==> config.mk <==
export PLATFORM = asap7
export DESIGN_NAME = arb_grant_dispatch
export DESIGN_NICKNAME = d
export VERILOG_FILES = /design/src/rtl/arb_pkg.sv /design/src/rtl/onehot_enc.sv /design/src/rtl/arb_grant_dispatch.sv
export SDC_FILE = /design/constraint.sdc
export NUM_CORES = 1
export LEC_CHECK = 0
export BUFFER_PORTS_ARGS = -buffer_cell BUFx2_ASAP7_75t_R
export CORE_AREA = 1 1 21 21.2
export CORNER = BC
export DETAILED_ROUTE_END_ITERATION = 8
export DIE_AREA = 0 0 22 22.2
export PLACE_DENSITY = 0.83
export SETUP_SLACK_MARGIN = 20.0
export SLEW_MARGIN = 10
export SYNTH_ARGS = -nofsm -noshare
export SYNTH_HDL_FRONTEND = slang
export SYNTH_SLANG_ARGS = --single-unit
==> constraint.sdc <==
# times in ps, capacitances in fF
create_clock -name clk -period 420 [get_ports clk]
set_clock_uncertainty 15 [all_clocks]
set_input_delay 84 -clock clk [delete_from_list [all_inputs] [get_ports clk]]
set_output_delay 84 -clock clk [all_outputs]
set_load 0.5 [all_outputs]
==> src/rtl/arb_pkg.sv <==
// ============================================================================
// arb_pkg : types shared by the arbiter grant-dispatch stage
// Rev 1.0 : initial release
// ============================================================================
`default_nettype none

package arb_pkg;

  // Arbiter geometry; arb_grant_dispatch must be built with these same values.
  localparam int ARB_VECTOR_IN = 8;
  localparam int ARB_DATA_W    = 64;
  localparam int ARB_IDX_W     = $clog2(ARB_VECTOR_IN);

  typedef logic [ARB_IDX_W-1:0] port_idx_t;

  typedef struct packed {
    logic [ARB_DATA_W-1:0] data;
    port_idx_t             port;
  } dispatch_entry_t;

  typedef enum logic [1:0] {
    EMPTY = 2'd0,
    HALF  = 2'd1,
    FULL  = 2'd2
  } disp_state_t;

endpackage : arb_pkg

`default_nettype wire

==> src/rtl/onehot_enc.sv <==
// ============================================================================
// onehot_enc : combinational one-hot to binary index encoder with legality flag
// Rev 1.0 : initial release
// ============================================================================
`default_nettype none

module onehot_enc #(
  parameter int WIDTH = 8,
  parameter int IDX_W = $clog2(WIDTH)
) (
  input  logic [WIDTH-1:0] vec,
  output logic [IDX_W-1:0] idx,
  output logic             is_onehot
);

  // Exactly one bit set: nonzero and clearing the lowest set bit leaves zero.
  assign is_onehot = (vec != '0) && ((vec & (vec - WIDTH'(1))) == '0);

  always_comb begin
    idx = '0;
    for (int i = 0; i < WIDTH; i++) begin
      if (vec[i]) begin
        idx = idx | IDX_W'(i);
      end
    end
  end

endmodule : onehot_enc

`default_nettype wire

==> src/rtl/arb_grant_dispatch.sv <==
// ============================================================================
// arb_grant_dispatch : captures the arbiter winner's payload into a 2-entry
//                      skid buffer and dispatches it on a valid/ready port
// Rev 1.0 : initial release
// ============================================================================
`default_nettype none

module arb_grant_dispatch
  import arb_pkg::*;
#(
  parameter int VECTOR_IN = ARB_VECTOR_IN,
  parameter int DATA_W    = ARB_DATA_W,
  parameter int CNT_W     = 32
) (
  input  logic                         clk,
  input  logic                         reset,
  input  logic [VECTOR_IN-1:0]         request_vector,
  input  logic [VECTOR_IN-1:0]         grant,
  input  logic [DATA_W-1:0]            req_data [VECTOR_IN],
  output logic [VECTOR_IN-1:0]         ack,
  output logic                         out_valid,
  input  logic                         out_ready,
  output logic [DATA_W-1:0]            out_data,
  output logic [$clog2(VECTOR_IN)-1:0] out_port,
  output logic                         err_grant,
  output logic [CNT_W-1:0]             dispatch_cnt
);

  disp_state_t     state_q, state_d;
  dispatch_entry_t head_q,  head_d;
  dispatch_entry_t next_q,  next_d;
  logic            err_q,   err_d;
  logic [CNT_W-1:0] cnt_q,  cnt_d;

  port_idx_t       grant_idx;
  logic            grant_onehot;
  logic            grant_valid;
  logic            grant_bad;
  logic            cap;
  logic            pop;
  dispatch_entry_t new_entry;

  onehot_enc #(
    .WIDTH (VECTOR_IN)
  ) u_onehot_enc (
    .vec       (grant),
    .idx       (grant_idx),
    .is_onehot (grant_onehot)
  );

  // A legal grant is one-hot and only hits a port that is actually requesting.
  assign grant_valid = grant_onehot && ((grant & request_vector) == grant);
  assign grant_bad   = (grant != '0) && !grant_valid;

  // Space is a function of registered state only: FULL never captures, even on pop.
  assign cap = grant_valid && (state_q != FULL) && reset;
  assign pop = out_valid && out_ready;
  assign ack = cap ? grant : '0;

  assign new_entry.data = req_data[grant_idx];
  assign new_entry.port = grant_idx;

  assign out_valid    = (state_q != EMPTY);
  assign out_data     = head_q.data;
  assign out_port     = head_q.port;
  assign err_grant    = err_q;
  assign dispatch_cnt = cnt_q;

  always_comb begin
    state_d = state_q;
    head_d  = head_q;
    next_d  = next_q;
    err_d   = err_q | grant_bad;
    cnt_d   = cnt_q + CNT_W'(pop);

    case (state_q)
      EMPTY: begin
        if (cap) begin
          head_d  = new_entry;
          state_d = HALF;
        end
      end
      HALF: begin
        if (cap && !pop) begin
          next_d  = new_entry;
          state_d = FULL;
        end else if (cap && pop) begin
          head_d  = new_entry;
        end else if (pop) begin
          state_d = EMPTY;
        end
      end
      FULL: begin
        if (pop) begin
          head_d  = next_q;
          state_d = HALF;
        end
      end
      default: begin
        state_d = EMPTY;
      end
    endcase
  end

  always_ff @(posedge clk or negedge reset) begin
    if (!reset) begin
      state_q <= EMPTY;
      head_q  <= '0;
      next_q  <= '0;
      err_q   <= 1'b0;
      cnt_q   <= '0;
    end else begin
      state_q <= state_d;
      head_q  <= head_d;
      next_q  <= next_d;
      err_q   <= err_d;
      cnt_q   <= cnt_d;
    end
  end

endmodule : arb_grant_dispatch

`default_nettype wire

==> asap7_excerpts/config.mk <==
# Some lines of asap7/config.mk
# The design's config.mk overrides what is set with ?=.
export DONT_USE_CELLS          = *x1p*_ASAP7* *xp*_ASAP7*
export DONT_USE_CELLS          += SDF* ICG*
export IO_PLACER_H             ?= M4
export IO_PLACER_V             ?= M5
export PLACE_DENSITY ?= 0.60
export MIN_ROUTING_LAYER       ?= M2
export MIN_CLK_ROUTING_LAYER   ?= M4
export MAX_ROUTING_LAYER       ?= M7
==> asap7_excerpts/tech.lef <==
# Some lines of asap7/lef/asap7_tech_1x_201209.lef
LAYER M1
  TYPE ROUTING ;
  DIRECTION VERTICAL ;
  PITCH 0.036 ;
  WIDTH 0.018 ;
END M1
LAYER M2
  TYPE ROUTING ;
  DIRECTION HORIZONTAL ;
  WIDTH 0.018 ;
  PITCH 0.045 0.036 ;
END M2
LAYER M3
  TYPE ROUTING ;
  DIRECTION VERTICAL ;
  PITCH 0.036 ;
  WIDTH 0.018 ;
END M3
LAYER M4
  TYPE ROUTING ;
  DIRECTION HORIZONTAL ;
  PITCH 0.048 ;
  WIDTH 0.024 ;
END M4
LAYER M5
  TYPE ROUTING ;
  DIRECTION VERTICAL ;
  PITCH 0.048 ;
  WIDTH 0.024 ;
END M5
LAYER M6
  TYPE ROUTING ;
  DIRECTION HORIZONTAL ;
  PITCH 0.064 ;
  WIDTH 0.032 ;
END M6
LAYER M7
  TYPE ROUTING ;
  DIRECTION VERTICAL ;
  PITCH 0.064 ;
  WIDTH 0.032 ;
  TYPE ROUTING ;
  DIRECTION VERTICAL ;
END M7
# Some lines of asap7/lef/asap7sc7p5t_28_R_1x_220121a.lef
SITE asap7sc7p5t
  CLASS CORE ;
  SIZE 0.054 BY 0.270 ;
END asap7sc7p5t
==> asap7_excerpts/setRC.tcl <==
# Some lines of asap7/setRC.tcl
# kohm/um and fF/um, for estimates until the routed wires are extracted.
set_layer_rc -layer M2 -resistance 4.62311E-02 -capacitance 1.84542E-01
set_layer_rc -layer M3 -resistance 3.63251E-02 -capacitance 1.53955E-01
set_layer_rc -layer M4 -resistance 2.03083E-02 -capacitance 1.89434E-01
set_layer_rc -layer M5 -resistance 1.93005E-02 -capacitance 1.71593E-01
set_layer_rc -layer M6 -resistance 1.18619E-02 -capacitance 1.76146E-01
set_layer_rc -layer M7 -resistance 1.25311E-02 -capacitance 1.47030E-01
set_wire_rc -signal -resistance 3.23151E-02 -capacitance 1.73323E-01
set_wire_rc -clock -resistance 5.13971E-02 -capacitance 1.44549E-01
==> asap7_excerpts/cells.lib <==
/* Excerpt of the cell library that the flow read, with its values unchanged. It holds, for a
   selection of cell families, the type with the most total area after synthesis of the first run.
   Some cells of the worst setup path after synthesis of the first run are included. Some of that
   path's arcs have their delay table, in full. All files have the units and conditions of the
   first. Other cells, attributes and tables are omitted. */
/* asap7/lib/NLDM/asap7sc7p5t_AO_RVT_FF_nldm_211120.lib.gz */
library (asap7sc7p5t_AO_RVT_FF_nldm_211120) {
  delay_model : table_lookup;
  capacitive_load_unit (1,ff);
  leakage_power_unit : "1pW";
  time_unit : "1ps";
  voltage_unit : "1V";
  nom_temperature : 0;
  nom_voltage : 0.77;
  operating_conditions (PVT_0P77V_0C) {
    process : 1;
    temperature : 0;
    voltage : 0.77;
  }
  cell (AO21x1_ASAP7_75t_R) {
    area : 0.08748;
    leakage_power () {
      value : 82.0151;
    }
    pin (Y) {
      direction : output;
      function : "(A1 * A2) + (B)";
    }
    pin (A1) {
      direction : input;
      capacitance : 0.620008;
    }
    pin (A2) {
      direction : input;
      capacitance : 0.634173;
    }
    pin (B) {
      direction : input;
      capacitance : 0.634463;
    }
  }
}
/* asap7/lib/NLDM/asap7sc7p5t_INVBUF_RVT_FF_nldm_220122.lib.gz */
library (asap7sc7p5t_INVBUF_RVT_FF_nldm_211120) {
  lu_table_template (delay_template_7x7_x1) {
    variable_1 : input_net_transition;
    variable_2 : total_output_net_capacitance;
  }
  cell (BUFx2_ASAP7_75t_R) {
    area : 0.0729;
    leakage_power () {
      value : 86.9786;
    }
    pin (Y) {
      direction : output;
      function : "A";
      timing () {
        related_pin : "A";
        timing_sense : positive_unate;
        timing_type : combinational;
        cell_rise (delay_template_7x7_x1) {
          index_1 ("5, 10, 20, 40, 80, 160, 320");
          index_2 ("1.44, 2.88, 5.76, 11.52, 23.04, 46.08, 92.16");
          values ( \
            "12.833, 15.1458, 19.2469, 27.0069, 42.2618, 72.6543, 133.354", \
            "14.375, 16.6819, 20.7855, 28.5441, 43.7948, 74.1835, 134.892", \
            "17.1077, 19.4002, 23.4934, 31.2509, 46.5124, 76.8973, 137.61", \
            "20.8177, 23.184, 27.2907, 35.1222, 50.3904, 80.7705, 141.482", \
            "25.6039, 28.1015, 32.3042, 40.0777, 55.4388, 85.8452, 146.558", \
            "31.6728, 34.398, 38.8072, 46.5747, 61.8341, 92.0182, 152.527", \
            "38.4882, 41.6179, 46.4592, 54.3858, 69.8277, 100.137, 160.306" \
          );
        }
      }
    }
    pin (A) {
      direction : input;
      capacitance : 0.577042;
    }
  }
}
/* asap7/lib/NLDM/asap7sc7p5t_SIMPLE_RVT_FF_nldm_211120.lib.gz */
library (asap7sc7p5t_SIMPLE_RVT_FF_nldm_250407) {
  lu_table_template (delay_template_7x7) {
    variable_1 : input_net_transition;
    variable_2 : total_output_net_capacitance;
  }
  cell (AND2x2_ASAP7_75t_R) {
    area : 0.08748;
    cell_leakage_power : 91.3895;
    leakage_power () {
      value : 91.3895;
    }
    pin (Y) {
      direction : output;
      function : "(A * B)";
    }
    pin (A) {
      direction : input;
      capacitance : 0.565527;
    }
    pin (B) {
      direction : input;
      capacitance : 0.577011;
    }
  }
  cell (AND3x1_ASAP7_75t_R) {
    area : 0.08748;
    pin (Y) {
      direction : output;
      function : "(A * B * C)";
      timing () {
        related_pin : "C";
        timing_sense : positive_unate;
        timing_type : combinational;
        cell_rise (delay_template_7x7) {
          index_1 ("5, 10, 20, 40, 80, 160, 320");
          index_2 ("0.72, 1.44, 2.88, 5.76, 11.52, 23.04, 46.08");
          values ( \
            "17.1344, 19.7394, 24.1915, 32.1907, 47.435, 77.6336, 137.918", \
            "17.804, 20.4043, 24.8589, 32.8505, 48.1122, 78.3154, 138.603", \
            "19.0026, 21.6116, 26.0782, 34.0846, 49.3432, 79.5548, 139.834", \
            "20.7297, 23.4116, 27.9541, 36.0842, 51.4143, 81.6178, 141.896", \
            "23.4045, 26.1564, 30.7353, 38.9204, 54.353, 84.6764, 144.965", \
            "27.0181, 29.9648, 34.7576, 43.1155, 58.604, 88.9535, 149.403", \
            "31.4445, 34.7351, 39.9432, 48.6956, 64.5387, 95.1238, 155.654" \
          );
        }
      }
    }
    pin (A) {
      direction : input;
      capacitance : 0.653322;
    }
    pin (B) {
      direction : input;
      capacitance : 0.612447;
    }
    pin (C) {
      direction : input;
      capacitance : 0.645417;
    }
  }
  cell (OR4x1_ASAP7_75t_R) {
    area : 0.10206;
    pin (Y) {
      direction : output;
      function : "(A) + (B) + (C) + (D)";
      timing () {
        related_pin : "C";
        timing_sense : positive_unate;
        timing_type : combinational;
        cell_fall (delay_template_7x7) {
          index_1 ("5, 10, 20, 40, 80, 160, 320");
          index_2 ("0.72, 1.44, 2.88, 5.76, 11.52, 23.04, 46.08");
          values ( \
            "25.011, 27.8934, 32.5978, 40.5182, 54.6336, 81.568, 134.871", \
            "25.9044, 28.7735, 33.4832, 41.4054, 55.5268, 82.4623, 135.765", \
            "27.6714, 30.5369, 35.2469, 43.1719, 57.2928, 84.2386, 137.544", \
            "30.6466, 33.6204, 38.3894, 46.3987, 60.5524, 87.5018, 140.802", \
            "35.292, 38.3431, 43.2666, 51.441, 65.8672, 92.9728, 146.29", \
            "43.4682, 46.7068, 51.8352, 60.2463, 74.8031, 102.075, 155.58", \
            "58.0273, 61.5575, 67.1063, 75.9418, 90.8791, 118.162, 171.656" \
          );
        }
      }
    }
    pin (A) {
      direction : input;
      capacitance : 0.65693;
    }
    pin (B) {
      direction : input;
      capacitance : 0.613645;
    }
    pin (C) {
      direction : input;
      capacitance : 0.612334;
    }
    pin (D) {
      direction : input;
      capacitance : 0.630443;
    }
  }
}
/* asap7/lib/NLDM/asap7sc7p5t_SEQ_RVT_FF_nldm_220123.lib */
library (asap7sc7p5t_SEQ_RVT_FF_nldm_220123) {
  cell (DFFASRHQNx1_ASAP7_75t_R) {
    area : 0.37908;
    leakage_power () {
      value : 190.671;
    }
    pin (QN) {
      direction : output;
      function : "IQN";
    }
    pin (CLK) {
      direction : input;
      capacitance : 0.503152;
    }
    pin (D) {
      direction : input;
      capacitance : 0.623429;
    }
    pin (RESETN) {
      direction : input;
      capacitance : 0.802909;
    }
    pin (SETN) {
      direction : input;
      capacitance : 1.16446;
    }
    ff (IQN,IQNN) {
      clear : "!SETN";
      clocked_on : "CLK";
      next_state : "!D";
      preset : "!RESETN";
    }
  }
}
# After elaboration in Yosys (flattened, before gate mapping)
# Index checks and enable logic that the tools add are counted.
op_classes:
  n_eq_ne: 10
  n_reduce_logical: 18
  bitwise_logic: 4
  add_sub_neg: 2
  n_mux: 22
  magnitude_cmp: 1
ops:
  columns: ["operator", "count"]
  rows:
  - ["67-bit 2-to-1 mux", 4]
  - ["67-bit one-hot mux with 3 select lines", 1]
  - ["64-bit binary-select mux with 3-bit select", 1]
  - ["64-bit 2-to-1 mux", 2]
  - ["32-bit by 1-bit adder with 32-bit output", 1]
  - ["8-bit bitwise AND", 2]
  - ["2-bit 2-to-1 mux", 7]
  - ["3-bit 2-to-1 mux", 4]
  - ["2-bit != test (second input constant)", 5]
  - ["8-bit equality test", 1]
  - ["1-bit logical AND", 8]
  - ["8-bit logical NOT", 1]
  - ["8-bit 2-to-1 mux", 1]
  - ["8-bit nonzero test", 1]
  - ["8-bit by 1-bit subtractor with 8-bit output (second input constant)", 1]
  - ["3-bit != test (second input constant)", 2]
  - ["2-bit one-hot mux with 3 select lines", 1]
  - ["5-bit AND reduction", 1]
  - ["4-bit >= comparator (second input constant)", 1]
  - ["3-bit inverter with 4-bit output", 1]
  - ["4-bit AND reduction", 1]
  - ["3-bit nonzero test", 1]
  - ["2-bit by 1-bit equality test with 1-bit output (second input constant)", 1]
  - ["2-bit equality test (second input constant)", 1]
  - ["6 further kinds", 7]
word_totals:
  reg_bits: 169
  inputBits: 531

# Depth between registers and ports, before layout
# Gate-level depths: netlist of the first run.
logic_depth:
  ltp_word: 14
  ltp_mapped: 10

# Cells and area by module
# A second synthesis of the first run with hierarchy kept.
unflattened:
  hier_cells: 1666
  hier_area_um2: 220.625
modules_own_cells:
  columns: ["mod", "seq_area_each_um2", "area_per_inst_um2", "instances", "cells_each"]
  rows:
  - ["arb_grant_dispatch", 64.065, 218.525, 1, 1648]
  - ["onehot_enc", 0.000, 2.100, 1, 18]

# Least setup slack after synthesis of the first run
# No wires, ideal clock.
synth_timing:
  path_type: "input to output"
  from: "input grant[1]"
  to: "output ack[0]"
  arrival_time_ps: 245.6
  required_ps: 321.0
  setup_slack_ps: 75.4
  cell_stages: 8
  cell_sequence: "BUFx3 > OR4x1 > OR4x1 > OAI21x1 > AND4x1 > BUFx3 > BUFx2 > AND3x1"
synth_between:
  elab_chain_len: 8
  elab_cells_between_ends: 11
synth_rtl:
  columns: ["element", "line_no", "rtl"]
  rows:
  - ["start: declaration", "arb_grant_dispatch.sv:18", "input logic [VECTOR_IN-1:0] grant,"]
  - ["8-bit by 1-bit subtractor with 8-bit output", "onehot_enc.sv:17", "assign is_onehot = (vec != '0) && ((vec & (vec - WIDTH'(1))) == '0);"]
  - ["8-bit bitwise AND", "onehot_enc.sv:17", null]
  - ["8-bit logical NOT", "onehot_enc.sv:17", null]
  - ["1-bit logical AND", "onehot_enc.sv:17", null]
  - ["1-bit logical AND (*)", "arb_grant_dispatch.sv:52", "assign grant_valid = grant_onehot && ((grant & request_vector) == grant);"]
  - ["1-bit logical AND (*) (2 in a row)", "arb_grant_dispatch.sv:56", "assign cap = grant_valid && (state_q != FULL) && reset;"]
  - ["8-bit 2-to-1 mux (*)", "arb_grant_dispatch.sv:58", "assign ack = cap ? grant : '0;"]
  - ["end: declaration", "arb_grant_dispatch.sv:20", "output logic [VECTOR_IN-1:0] ack,"]
# Mark *: on every way between the ends. The rest lies on a longest branch, timed or not.

# Worst setup path after layout of the first run
layout_timing:
  from: "input grant[2]"
  to: "output ack[2]"
layout_between:
  elab_chain_len: 8
  elab_cells_between_ends: 11
layout_rtl:
  columns: ["element", "line_no"]
  rows:
  - ["8-bit by 1-bit subtractor with 8-bit output", "onehot_enc.sv:17"]
  - ["8-bit bitwise AND", "onehot_enc.sv:17"]
  - ["8-bit logical NOT", "onehot_enc.sv:17"]
  - ["1-bit logical AND", "onehot_enc.sv:17"]
  - ["1-bit logical AND", "arb_grant_dispatch.sv:52"]
  - ["1-bit logical AND (2 in a row)", "arb_grant_dispatch.sv:56"]
  - ["8-bit 2-to-1 mux (*)", "arb_grant_dispatch.sv:58"]
# Marked as above.

# Cells and area after synthesis of the first run, for the excerpt's cell types
synth_cell_usage:
  columns: ["cell_type", "count", "total_area_um2"]
  rows:
  - ["DFFASRHQNx1", 169, 64.065]
  - ["AO21x1", 324, 28.344]
  - ["AND2x2", 203, 17.758]
  - ["AND3x1", 141, 12.335]
  - ["BUFx2", 142, 10.352]
  - ["OR4x1", 16, 1.633]
  - ["other types (27)", 633, 69.342]
  - ["total", 1628, 203.828]

# Cell delays on the worst setup path before layout of the first run
# No wires, ideal clock.
synth_path_start:
  path_type: "input to output"
  input_arrival_ps: 84.0
synth_arcs:
  columns: ["cell_type", "arc", "edges", "input_transition_ps", "load_fF", "cell_delay_ps"]
  rows:
  - ["BUFx3", "A to Y", "fall to fall", 0.0, 5.55, 14.7]
  - ["OR4x1", "C to Y", "fall to fall", 12.4, 1.85, 30.5]
  - ["OR4x1", "D to Y", "fall to fall", 15.7, 2.01, 31.9]
  - ["OAI21x1", "B to Y", "fall to rise", 16.5, 0.66, 6.8]
  - ["AND4x1", "A to Y", "rise to rise", 13.0, 0.69, 20.9]
  - ["BUFx3", "A to Y", "rise to rise", 10.3, 4.54, 16.5]
  - ["BUFx2", "A to Y", "rise to rise", 12.3, 6.25, 22.1]
  - ["AND3x1", "C to Y", "rise to rise", 21.5, 0.50, 18.3]
synth_path_end:
  arrival_time_ps: 245.6
  required_ps: 321.0
  setup_slack_ps: 75.4

==> impl_metrics.toml, run 1 <==
[routing]
drt_iter0_drc = 544
first_pass_iters = 4
drt-vias-per-instance = 8.17
drc = 0
final_antenna_net_count = 0
wl_per_cell_um = 2.71
routed_wirelength_um = 6720
vias = 20300

[critical_path]
cpPeakStageDelay_ps = 41
critPathCapture = "ack[2]"
rr_startpoint = "state_q[0]$_DFFE_PN0P_"
critPathLaunch = "grant[2]"
cp_num_buf_inv = 2
critical_path_class = "in -> out"
cp_slowest_cell = "AND4x2"
critPathLaunchType = "input port"
cp.arrival_ps = 261
ff2ff_setup_slack_ps = 94
worstPathCellList = "BUFx2, OR4x1, OR4x1, OAI21x1, AND4x2, AND3x1, BUFx2"
crit_fanout = 10
path_delay_family = "simple AND/OR/NAND/NOR gates"
cp_data_required_time_ps = 321
r2r-end = "out_data[61]$_DFFE_PN0P_"
endpoint_kind = "output port"
r2r_cells = 5
crit_cells = 7

[sta]
fin_crit_sh = 0.858
timing.fmax_mhz = 2770
relSlewSlack = 0.293
slew_violations = 0
worst_slew_pin_slew_ps = 226
final.min_clock_period_ps = 360
final.setup.tns_ps = 0
grt_setup_unrepaired = "no"
hold_viol = 0
setup_viol = 0

[layout]
layoutNonFillerInstCount = 2481
drive_above_1_share = 0.414
area_growth_syn_to_layout_pct = 27.3
postLayoutCellArea_sq_um = 259
final_nets = 2852
diodes = 0

[grt]
grt_max_degree = 89
gr-total-overflow = 0
grt_pass1_vias = 18900
use_m4 = 0.0711
m2_usage = 0.354
grt_pass1_wl_um = 9940
use_m3 = 0.299
track_usage = 0.159
top_usage_layer = "M2"

[clock_tree]
clockRootBuffer = "BUFx4"
cts_setup_buffers = 0
cts.repair.resized = 0
cts_max_path_buffers = 2
clk_pin_slew_ps = 14
cts_hold_buf = 0
cts_buffers = 17
htreeDepth = 4
clock_latency_ps = 64
cts_tree = "built"
clkSinkCount = 169

[logic_synthesis]
syn_area_sq_um = 204
synth_largest_area_cell = "DFFASRHQNx1"
syn_avg_cell_area_sq_um = 0.125
yosysMostFrequentCell = "AO21x1"
synth_ff_type = "DFFASRHQNx1"
synth_cell_types = 33
synth.top_cells.by_count = "AO21x1 (324), AND2x2 (203), DFFASRHQNx1 (169), BUFx2 (142), AND3x1 (141)"
yosys_warnings = 1
syn_inst = 1628
ys_top_cells_by_area = "DFFASRHQNx1 (31%), AO21x1 (14%), AND2x2 (8.7%)"
ys_ff_latch = 169
async_reset_ff_frac = 1.00
yosysSeqAreaShare = 0.314
synth.top_cell.area_share = 0.314

[die]
core-area_sq_um = 398
dieArea_sq_um = 488
fp.dieH_um = 22.2
row_count = 74
dieWidth_um = 22
start_util = 0.512
ioPinCount = 640

[power_and_ir_drop]
vdd_drop_max_mv = 4.55
p_leak_nw = 156
cellPowerDensity_mw_per_mm2 = 6060

[flow_run]
drv_cap = 0

[hold_path]
hold_path.startpoint = "out_port[1]$_DFFE_PN0P_"
hold_class = "reg -> reg"

[placement]
io_buffers = 639
dp_hpwl_um = 5020
placed_area_sq_um = 254
gp_congestion = 0.622
place_inst = 2450

[status]
outcome = "finished clean"
[metrics by stage]
stage          setup slack, ps  power, W  hold WS [ps]   util
2_1_floorplan             75.4  0.000872          21.9      -
3_3_place_gp              62.1   0.00105          23.1  0.637
3_5_place_dp              61.7   0.00105          23.3  0.637
4_1_cts                   56.5   0.00157          23.5  0.652
5_1_grt                   52.4   0.00161          24.3  0.652
6_report                  59.6   0.00157          23.3  0.652
[worst min-delay path by stage]
stage                                   end  slack (ps)  depth (start not counted)
floorplan           out_port[0]$_DFFE_PN0P_          22                          1
global placement    out_port[1]$_DFFE_PN0P_          23                          1
detailed placement  out_port[1]$_DFFE_PN0P_          23                          1
CTS                 out_port[1]$_DFFE_PN0P_          23                          1
global route        out_port[1]$_DFFE_PN0P_          24                          1
finish              out_port[1]$_DFFE_PN0P_          23                          1
[sequential cells by signal, summed over array words and instances (netlist names)]
signal / flops
err_grant: 1
state_q: 2
out_port: 3
dispatch_cnt: 32
out_data: 64
next_q: 67
[logic make-up after synthesis]
kind of cell           synth area share
AO/OA/AOI/OAI                     0.391
XOR/XNOR                         0.0205
buffers and inverters            0.0923
flip-flops                        0.314
other                          0.000215
AND/OR/NAND/NOR                   0.181
[layer usage]
layer / vias to the layer above / routed length (um) / part of all wire
M7: - / 0 / 0
M6: 0 / 2 / 0.00030
M5: 7 / 509 / 0.076
M4: 483 / 1240 / 0.18
M3: 2286 / 2980 / 0.44
M2: 10400 / 1990 / 0.30
M1: 7099 / - / -
[report_power, final]
group          leakage (nW)  switching, W  internal, W
Sequential             21.6     0.0000166     0.000542
Combinational           130      0.000219     0.000266
Clock                  4.44      0.000265     0.000262
[final cells by class]
| class | instances | area (sq um) |
|---|---|---|
| Inverter | 116 | 5.09 |
| Tie cell | 169 | 7.39 |
| Multi-Input combinational cell | 1172 | 121 |
| Timing Repair Buffer | 676 | 51.2 |
| Clock buffer | 19 | 3.62 |
| Fill cell | 2158 | 139 |
| Clock inverter | 12 | 2.35 |
| Tap cell | 148 | 4.32 |
| Sequential cell | 169 | 64.1 |
[cell usage in the layout (no fill, tap or decap), drive strengths merged, types with 3 or more instances in the layout]
master     instances
CKINVDC            5
AND3             141
BUF              695
AND2             203
AO32              65
AO21             324
XNOR2             26
NAND2              7
OR5                5
OAI21             73
OAI22             64
NOR2               8
OA21               6
NOR3               3
OR3               19
DFFASRHQN        169
OR4               16
AOI21            130
TIEHI            169
INV              123
OR2               10
AO221             67
Note: power is estimated with default switching activity, not from simulation.
==> run 2, diff against run 1 <==
Settings changed: REMOVE_ABC_BUFFERS from default to 1.
==> run 2 against run 1 <==
Effect of this change:
- power down 1.2%
- sequential cell count stayed put
- sequential share of layout area grew 0.10 points
- count of clock-buffer cells in the layout rose by 5
- combinational power about the same
- first-iteration DRC count is 4.0% higher
- hold slack better by 0.44 ps
- core utilization shrank 0.26 points
- critical path type unchanged
==> impl_metrics.toml, run 2 (synthesized netlist as in run 1, its figures left out) <==
[status]
outcome = "finished clean"

[hold_path]
hold_class = "reg -> reg"
whs_path_depth = 1
hold_path.startpoint = "out_port[0]$_DFFE_PN0P_"
hold_end = "out_port[0]$_DFFE_PN0P_"

[sta]
grt_setup_unrepaired = "no"
whs_ps = 23.7
hold_viol = 0
fin_crit_sh = 0.847
final.setup.tns_ps = 0
slew_violations = 0
relSlewSlack = 0.327
setup_viol = 0
timing.fmax_mhz = 2810
final.min_clock_period_ps = 356
worst_slew_pin_slew_ps = 215

[die]
fp.dieH_um = 22.2
start_util = 0.512
core-area_sq_um = 398
ioPinCount = 640
row_count = 74
dieArea_sq_um = 488
dieWidth_um = 22

[placement]
place_inst = 2457
io_buffers = 639
gp_congestion = 0.611
dp_hpwl_um = 4940

[power_and_ir_drop]
p_leak_nw = 156
vdd_drop_max_mv = 3.55
cellPowerDensity_mw_per_mm2 = 6010

[layout]
final_cell_mix = "BUFx2 (643), AO21x1 (324), AND2x2 (203), DFFASRHQNx1 (169), TIEHIx1 (169)"
diodes = 0
final_nets = 2859
layoutNonFillerInstCount = 2487
area_growth_syn_to_layout_pct = 26.8
layout_commonest_cell = "BUFx2"
largest_reg_flops = 67
drive_above_1_share = 0.415
largest_register = "next_q"

[critical_path]
rr_startpoint = "state_q[0]$_DFFE_PN0P_"
critical_path_class = "in -> out"
cp_data_required_time_ps = 321
worstPathCellList = "BUFx2, OR4x1, OR4x1, OAI21x1, AND4x2, AND3x1, BUFx2"
endpoint_kind = "output port"
r2r-end = "out_data[10]$_DFFE_PN0P_"
critPathLaunchType = "input port"
crit_fanout = 10
ff2ff_setup_slack_ps = 65
r2r_cells = 6
cpPeakStageDelay_ps = 41
cp_slowest_cell = "AND4x2"
cp.arrival_ps = 257

[clock_tree]
clockRootBuffer = "BUFx4"
cts_buffers = 17
cts.repair.resized = 0
htreeDepth = 4
cts_tree = "built"
cts_hold_buf = 0
clk_pin_slew_ps = 13
cts_max_path_buffers = 2
clock_latency_ps = 63
clkSinkCount = 169
cts_setup_buffers = 0

[grt]
gr-total-overflow = 0
grt_max_degree = 73
grt_pass1_wl_um = 9980
track_usage = 0.159
grt_pass1_vias = 18700

[routing]
vias = 20000
drc = 0
first_pass_iters = 4
drt_iter0_drc = 566
routed_wirelength_um = 6620
drt-vias-per-instance = 8.04
final_antenna_net_count = 0
wl_per_cell_um = 2.66

[flow_run]
drv_cap = 0
[run 2: cell count changes in the layout (fill, tap and decap cells not counted), sizes merged]
cell / delta
BUF: +12
CKINVDC: -5
INV: -1
[run 2: worst max-delay path by stage]
stage	from	to	slack (ps)	cells after the start
after CTS	grant[2]	ack[3]	67	7
after floorplan	grant[6]	out_data[0]$_DFFE_PN0P_	-370	5
after global routing	grant[2]	ack[1]	61	7
after global placement	grant[2]	ack[2]	69	7
after detailed placement	grant[2]	ack[0]	67	7
final	grant[2]	ack[0]	64	7
[run 2: area by class of cell]
type                    count  area (sq um)
tie cells                 169          7.39
fillers                  2113           140
flip-flops and latches    169          64.1
inverters                 116          5.09
repair buffers            683          51.5
well taps                 148          4.32
clock buffers              24          4.14
clock inverters             6         0.510
multi-input cells        1172           121
[run 2: metal layers]
metal	up-vias	routed length, um	global-route usage
M4	390	1180	0.0685
M2	10400	1960	0.346
M5	4	381	0.0452
M6	0	1	0
M1	7112	-	-
M7	-	0	0
M3	2125	3110	0.321
[run 2: power breakdown]
part           leakage (nW)  internal, W  switching [W]
clock network          4.18     0.000274       0.000234
logic                   130     0.000266       0.000218
registers              21.6     0.000543      0.0000168
[run 2: critical path: cells and delay by family]
kind,cells,cell delay [ps]
AOI/OAI and AO/OA,1,8
buffers and inverters,2,33
and+or+nand+nor,4,129
[run 2: per-stage QoR]
stage	utilization	cell area, sq um	power [W]	setup slack, ps
after floorplan	-	197	0.000882	-370
after global placement	0.637	254	0.00105	68.7
after detailed placement	0.637	254	0.00105	67.1
after CTS	0.649	258	0.00155	66.9
after global routing	0.649	258	0.00159	60.9
final	0.649	258	0.00155	64.4
==> run 3, diff against run 2 <==
Settings changed: ABC_AREA from default to 1, CORE_AREA 1 1 21 21.2 to default, CORE_UTILIZATION from default to 54, DIE_AREA 0 0 22 22.2 to default.
Clock period 420 ps to 365 ps, I/O delays scaled along.
==> run 3 against run 2 <==
Effect of this change:
- the flow now finishes with violations (slew limit)
- setup slack lost 47 ps
- die area increased by 21%
- area after synthesis is 32% higher
- final area grew 28%
- sequential power decreased by 0.7%
- final cell count rose by 33%
- combinational power rose by 46%
- clock power increased by 52%
- synthesized cell count grew 47%
- core utilization increased by 2.3 points
- largest cell class unchanged
==> impl_metrics.toml, run 3 <==
[layout]
diodes = 0
final_nets = 3655
drive_above_1_share = 0.324
layout_commonest_cell = "BUFx2"
largest_reg_flops = 67
final_cell_mix = "BUFx2 (643), NAND2x1 (613), AOI21x1 (325), NOR2x1 (233), INVx1 (228)"
fin_util = 0.672
postLayoutCellArea_sq_um = 331
largest_register = "next_q"
area_growth_syn_to_layout_pct = 23.3

[hold_path]
hold_class = "in -> reg"
whs_path_depth = 2

[sta]
hold_viol = 0
slew_violations = 24
timing.fmax_mhz = 2880
worst_slew_pin_slew_ps = 345
whs_ps = 11.8
final.min_clock_period_ps = 348
grt_setup_unrepaired = "no"
relSlewSlack = -0.0796
setup_viol = 0
fin_crit_sh = 0.952

[routing]
drt-vias-per-instance = 7.02
drt_iter0_drc = 302
vias = 23200
drc = 0
routed_wirelength_um = 7390
wl_per_cell_um = 2.24
first_pass_iters = 5
final_antenna_net_count = 0

[placement]
gp_congestion = 0.616
placed_area_sq_um = 324
dp_hpwl_um = 5860
io_buffers = 639

[logic_synthesis]
ys_ff_latch = 169
synth_ff_type = "DFFASRHQNx1"
synth.top_cells.by_count = "NAND2x1 (619), AOI21x1 (325), NOR2x1 (234), INVx1 (233), OR2x2 (193)"
synth_largest_area_cell = "DFFASRHQNx1"
synth_xor_area_frac = 0.0191
syn_inst = 2388
synth_cell_types = 28
synth_compound_area_frac = 0.219
synth_comb_area_leader = "simple AND/OR/NAND/NOR gates"
synth.top_cell.area_share = 0.239
syn_avg_cell_area_sq_um = 0.112
synthSimpleGateAreaFrac = 0.434
yosysSeqAreaShare = 0.239
async_reset_ff_frac = 1.00
yosysMostFrequentCell = "NAND2x1"
ys_top_cells_by_area = "DFFASRHQNx1 (24%), NAND2x1 (20%), AOI21x1 (14%)"
syn_area_sq_um = 269
yosys_warnings = 1
synth_fa_ha_area_frac = 0

[critical_path]
cp_data_required_time_ps = 395
critPathLaunchType = "register"
cp.arrival_ps = 378
r2r_cells = 7
critical_path_class = "reg -> reg"
endpoint_kind = "register"
crit_fanout = 76

[status]
violations = "slew limit"
outcome = "finished, violations left"

[grt]
track_usage = 0.149
grt_max_degree = 103
grt_pass1_wl_um = 11300
gr-total-overflow = 0
grt_pass1_vias = 22100

[power_and_ir_drop]
vdd_drop_max_mv = 4.11
cellPowerDensity_mw_per_mm2 = 6150
p_leak_nw = 197
power_w = 0.00204

[die]
start_util = 0.545
dieArea_sq_um = 591
core-area_sq_um = 493
fp.dieH_um = 24.3
ioPinCount = 640
row_count = 82
dieWidth_um = 24.3

[clock_tree]
clk_pin_slew_ps = 10
cts_buffers = 17
clockRootBuffer = "BUFx8"
clkSinkCount = 169
clock_latency_ps = 60
cts_max_path_buffers = 2
htreeDepth = 4
cts_tree = "built"

[flow_run]
drv_cap = 0
[run 3: cell count changes after synthesis, sizes merged, moves of 107 or more]
cell,delta
AND2,-190
INV,+118
AOI21,+195
AO21,-188
AND3,-118
NOR2,+229
NAND3,+107
OR2,+183
NAND2,+613
[run 3: final cells by class]
| cell class | count | area (sq um) |
|---|---|---|
| clock inverters | 6 | 0.510 |
| repair buffers | 729 | 57.2 |
| clock buffers | 24 | 6.08 |
| fillers | 2538 | 161 |
| inverters | 234 | 10.3 |
| flip-flops and latches | 169 | 64.1 |
| well taps | 164 | 4.78 |
| multi-input cells | 1804 | 181 |
| tie cells | 169 | 7.39 |
[run 3: kinds of logic (layout without fill, tap and decap cells)]
group                  after synthesis  count (layout)
other                                1             169
buffers and inverters              414             993
AO/OA/AOI/OAI                      537             537
flip-flops                         169             169
AND/OR/NAND/NOR                   1235            1235
XOR/XNOR                            32              32
[run 3: per-layer routing]
metal / vias up / part of all wire / GRT usage / wire [um]
M1: 8784 / - / - / -
M2: 12100 / 0.32 / 0.329 / 2360
M3: 1902 / 0.47 / 0.297 / 3510
M4: 398 / 0.14 / 0.0546 / 1070
M5: 4 / 0.061 / 0.0498 / 451
M6: 2 / 0 / 0 / 0
M7: - / 0.00014 / 0 / 1
[run 3: stage by stage]
stage	TNS, ps	worst slack [ps]	instances
final	0	17.4	3299
after floorplan	-276417	-2075	2376
after global routing	0	20.3	3299
after global placement	0	11.9	3264
after CTS	0	21.1	3298
after detailed placement	0	12.7	3264
[run 3: worst max-delay path, stage by stage, from the launching register on]
cell	delay, ps
DFFASRHQNx1	51
INVx1	23
NAND2x2	32
BUFx6f	31
NOR2x1	32
AOI21x1	18
NAND2x1	11
NAND2x1	11
[run 3: power by group]
part           internal (W)  total (W)  switching (W)  leakage (nW)
Clock              0.000475   0.000776       0.000301          6.34
Combinational      0.000320   0.000705       0.000385           173
Sequential         0.000540   0.000556      0.0000158          18.5
[run 3: final timing paths]
| path | slack (ps) | to | start |
|---|---|---|---|
| max reg2reg | 17 | out_data[48]$_DFFE_PN0P_ | state_q[1]$_DFFE_PN0P_ |
| min reg2reg | 30 | out_data[50]$_DFFE_PN0P_ | out_data[50]$_DFFE_PN0P_ |
| min in group asynchronous | 15 | out_data[12]$_DFFE_PN0P_ | reset |
| min | 12 | state_q[1]$_DFFE_PN0P_ | out_ready |
| max in group asynchronous | 194 | out_data[39]$_DFFE_PN0P_ | reset |
| max | 17 | out_data[48]$_DFFE_PN0P_ | state_q[1]$_DFFE_PN0P_ |
[run 3: timing repair]
item,CTS,global route
pin swaps,2,1
setup endpoints to repair,8,3
endpoints found under the hold margin,3,0
gates resized for setup,3,2
setup buffers,3,1
hold buffers,1,0
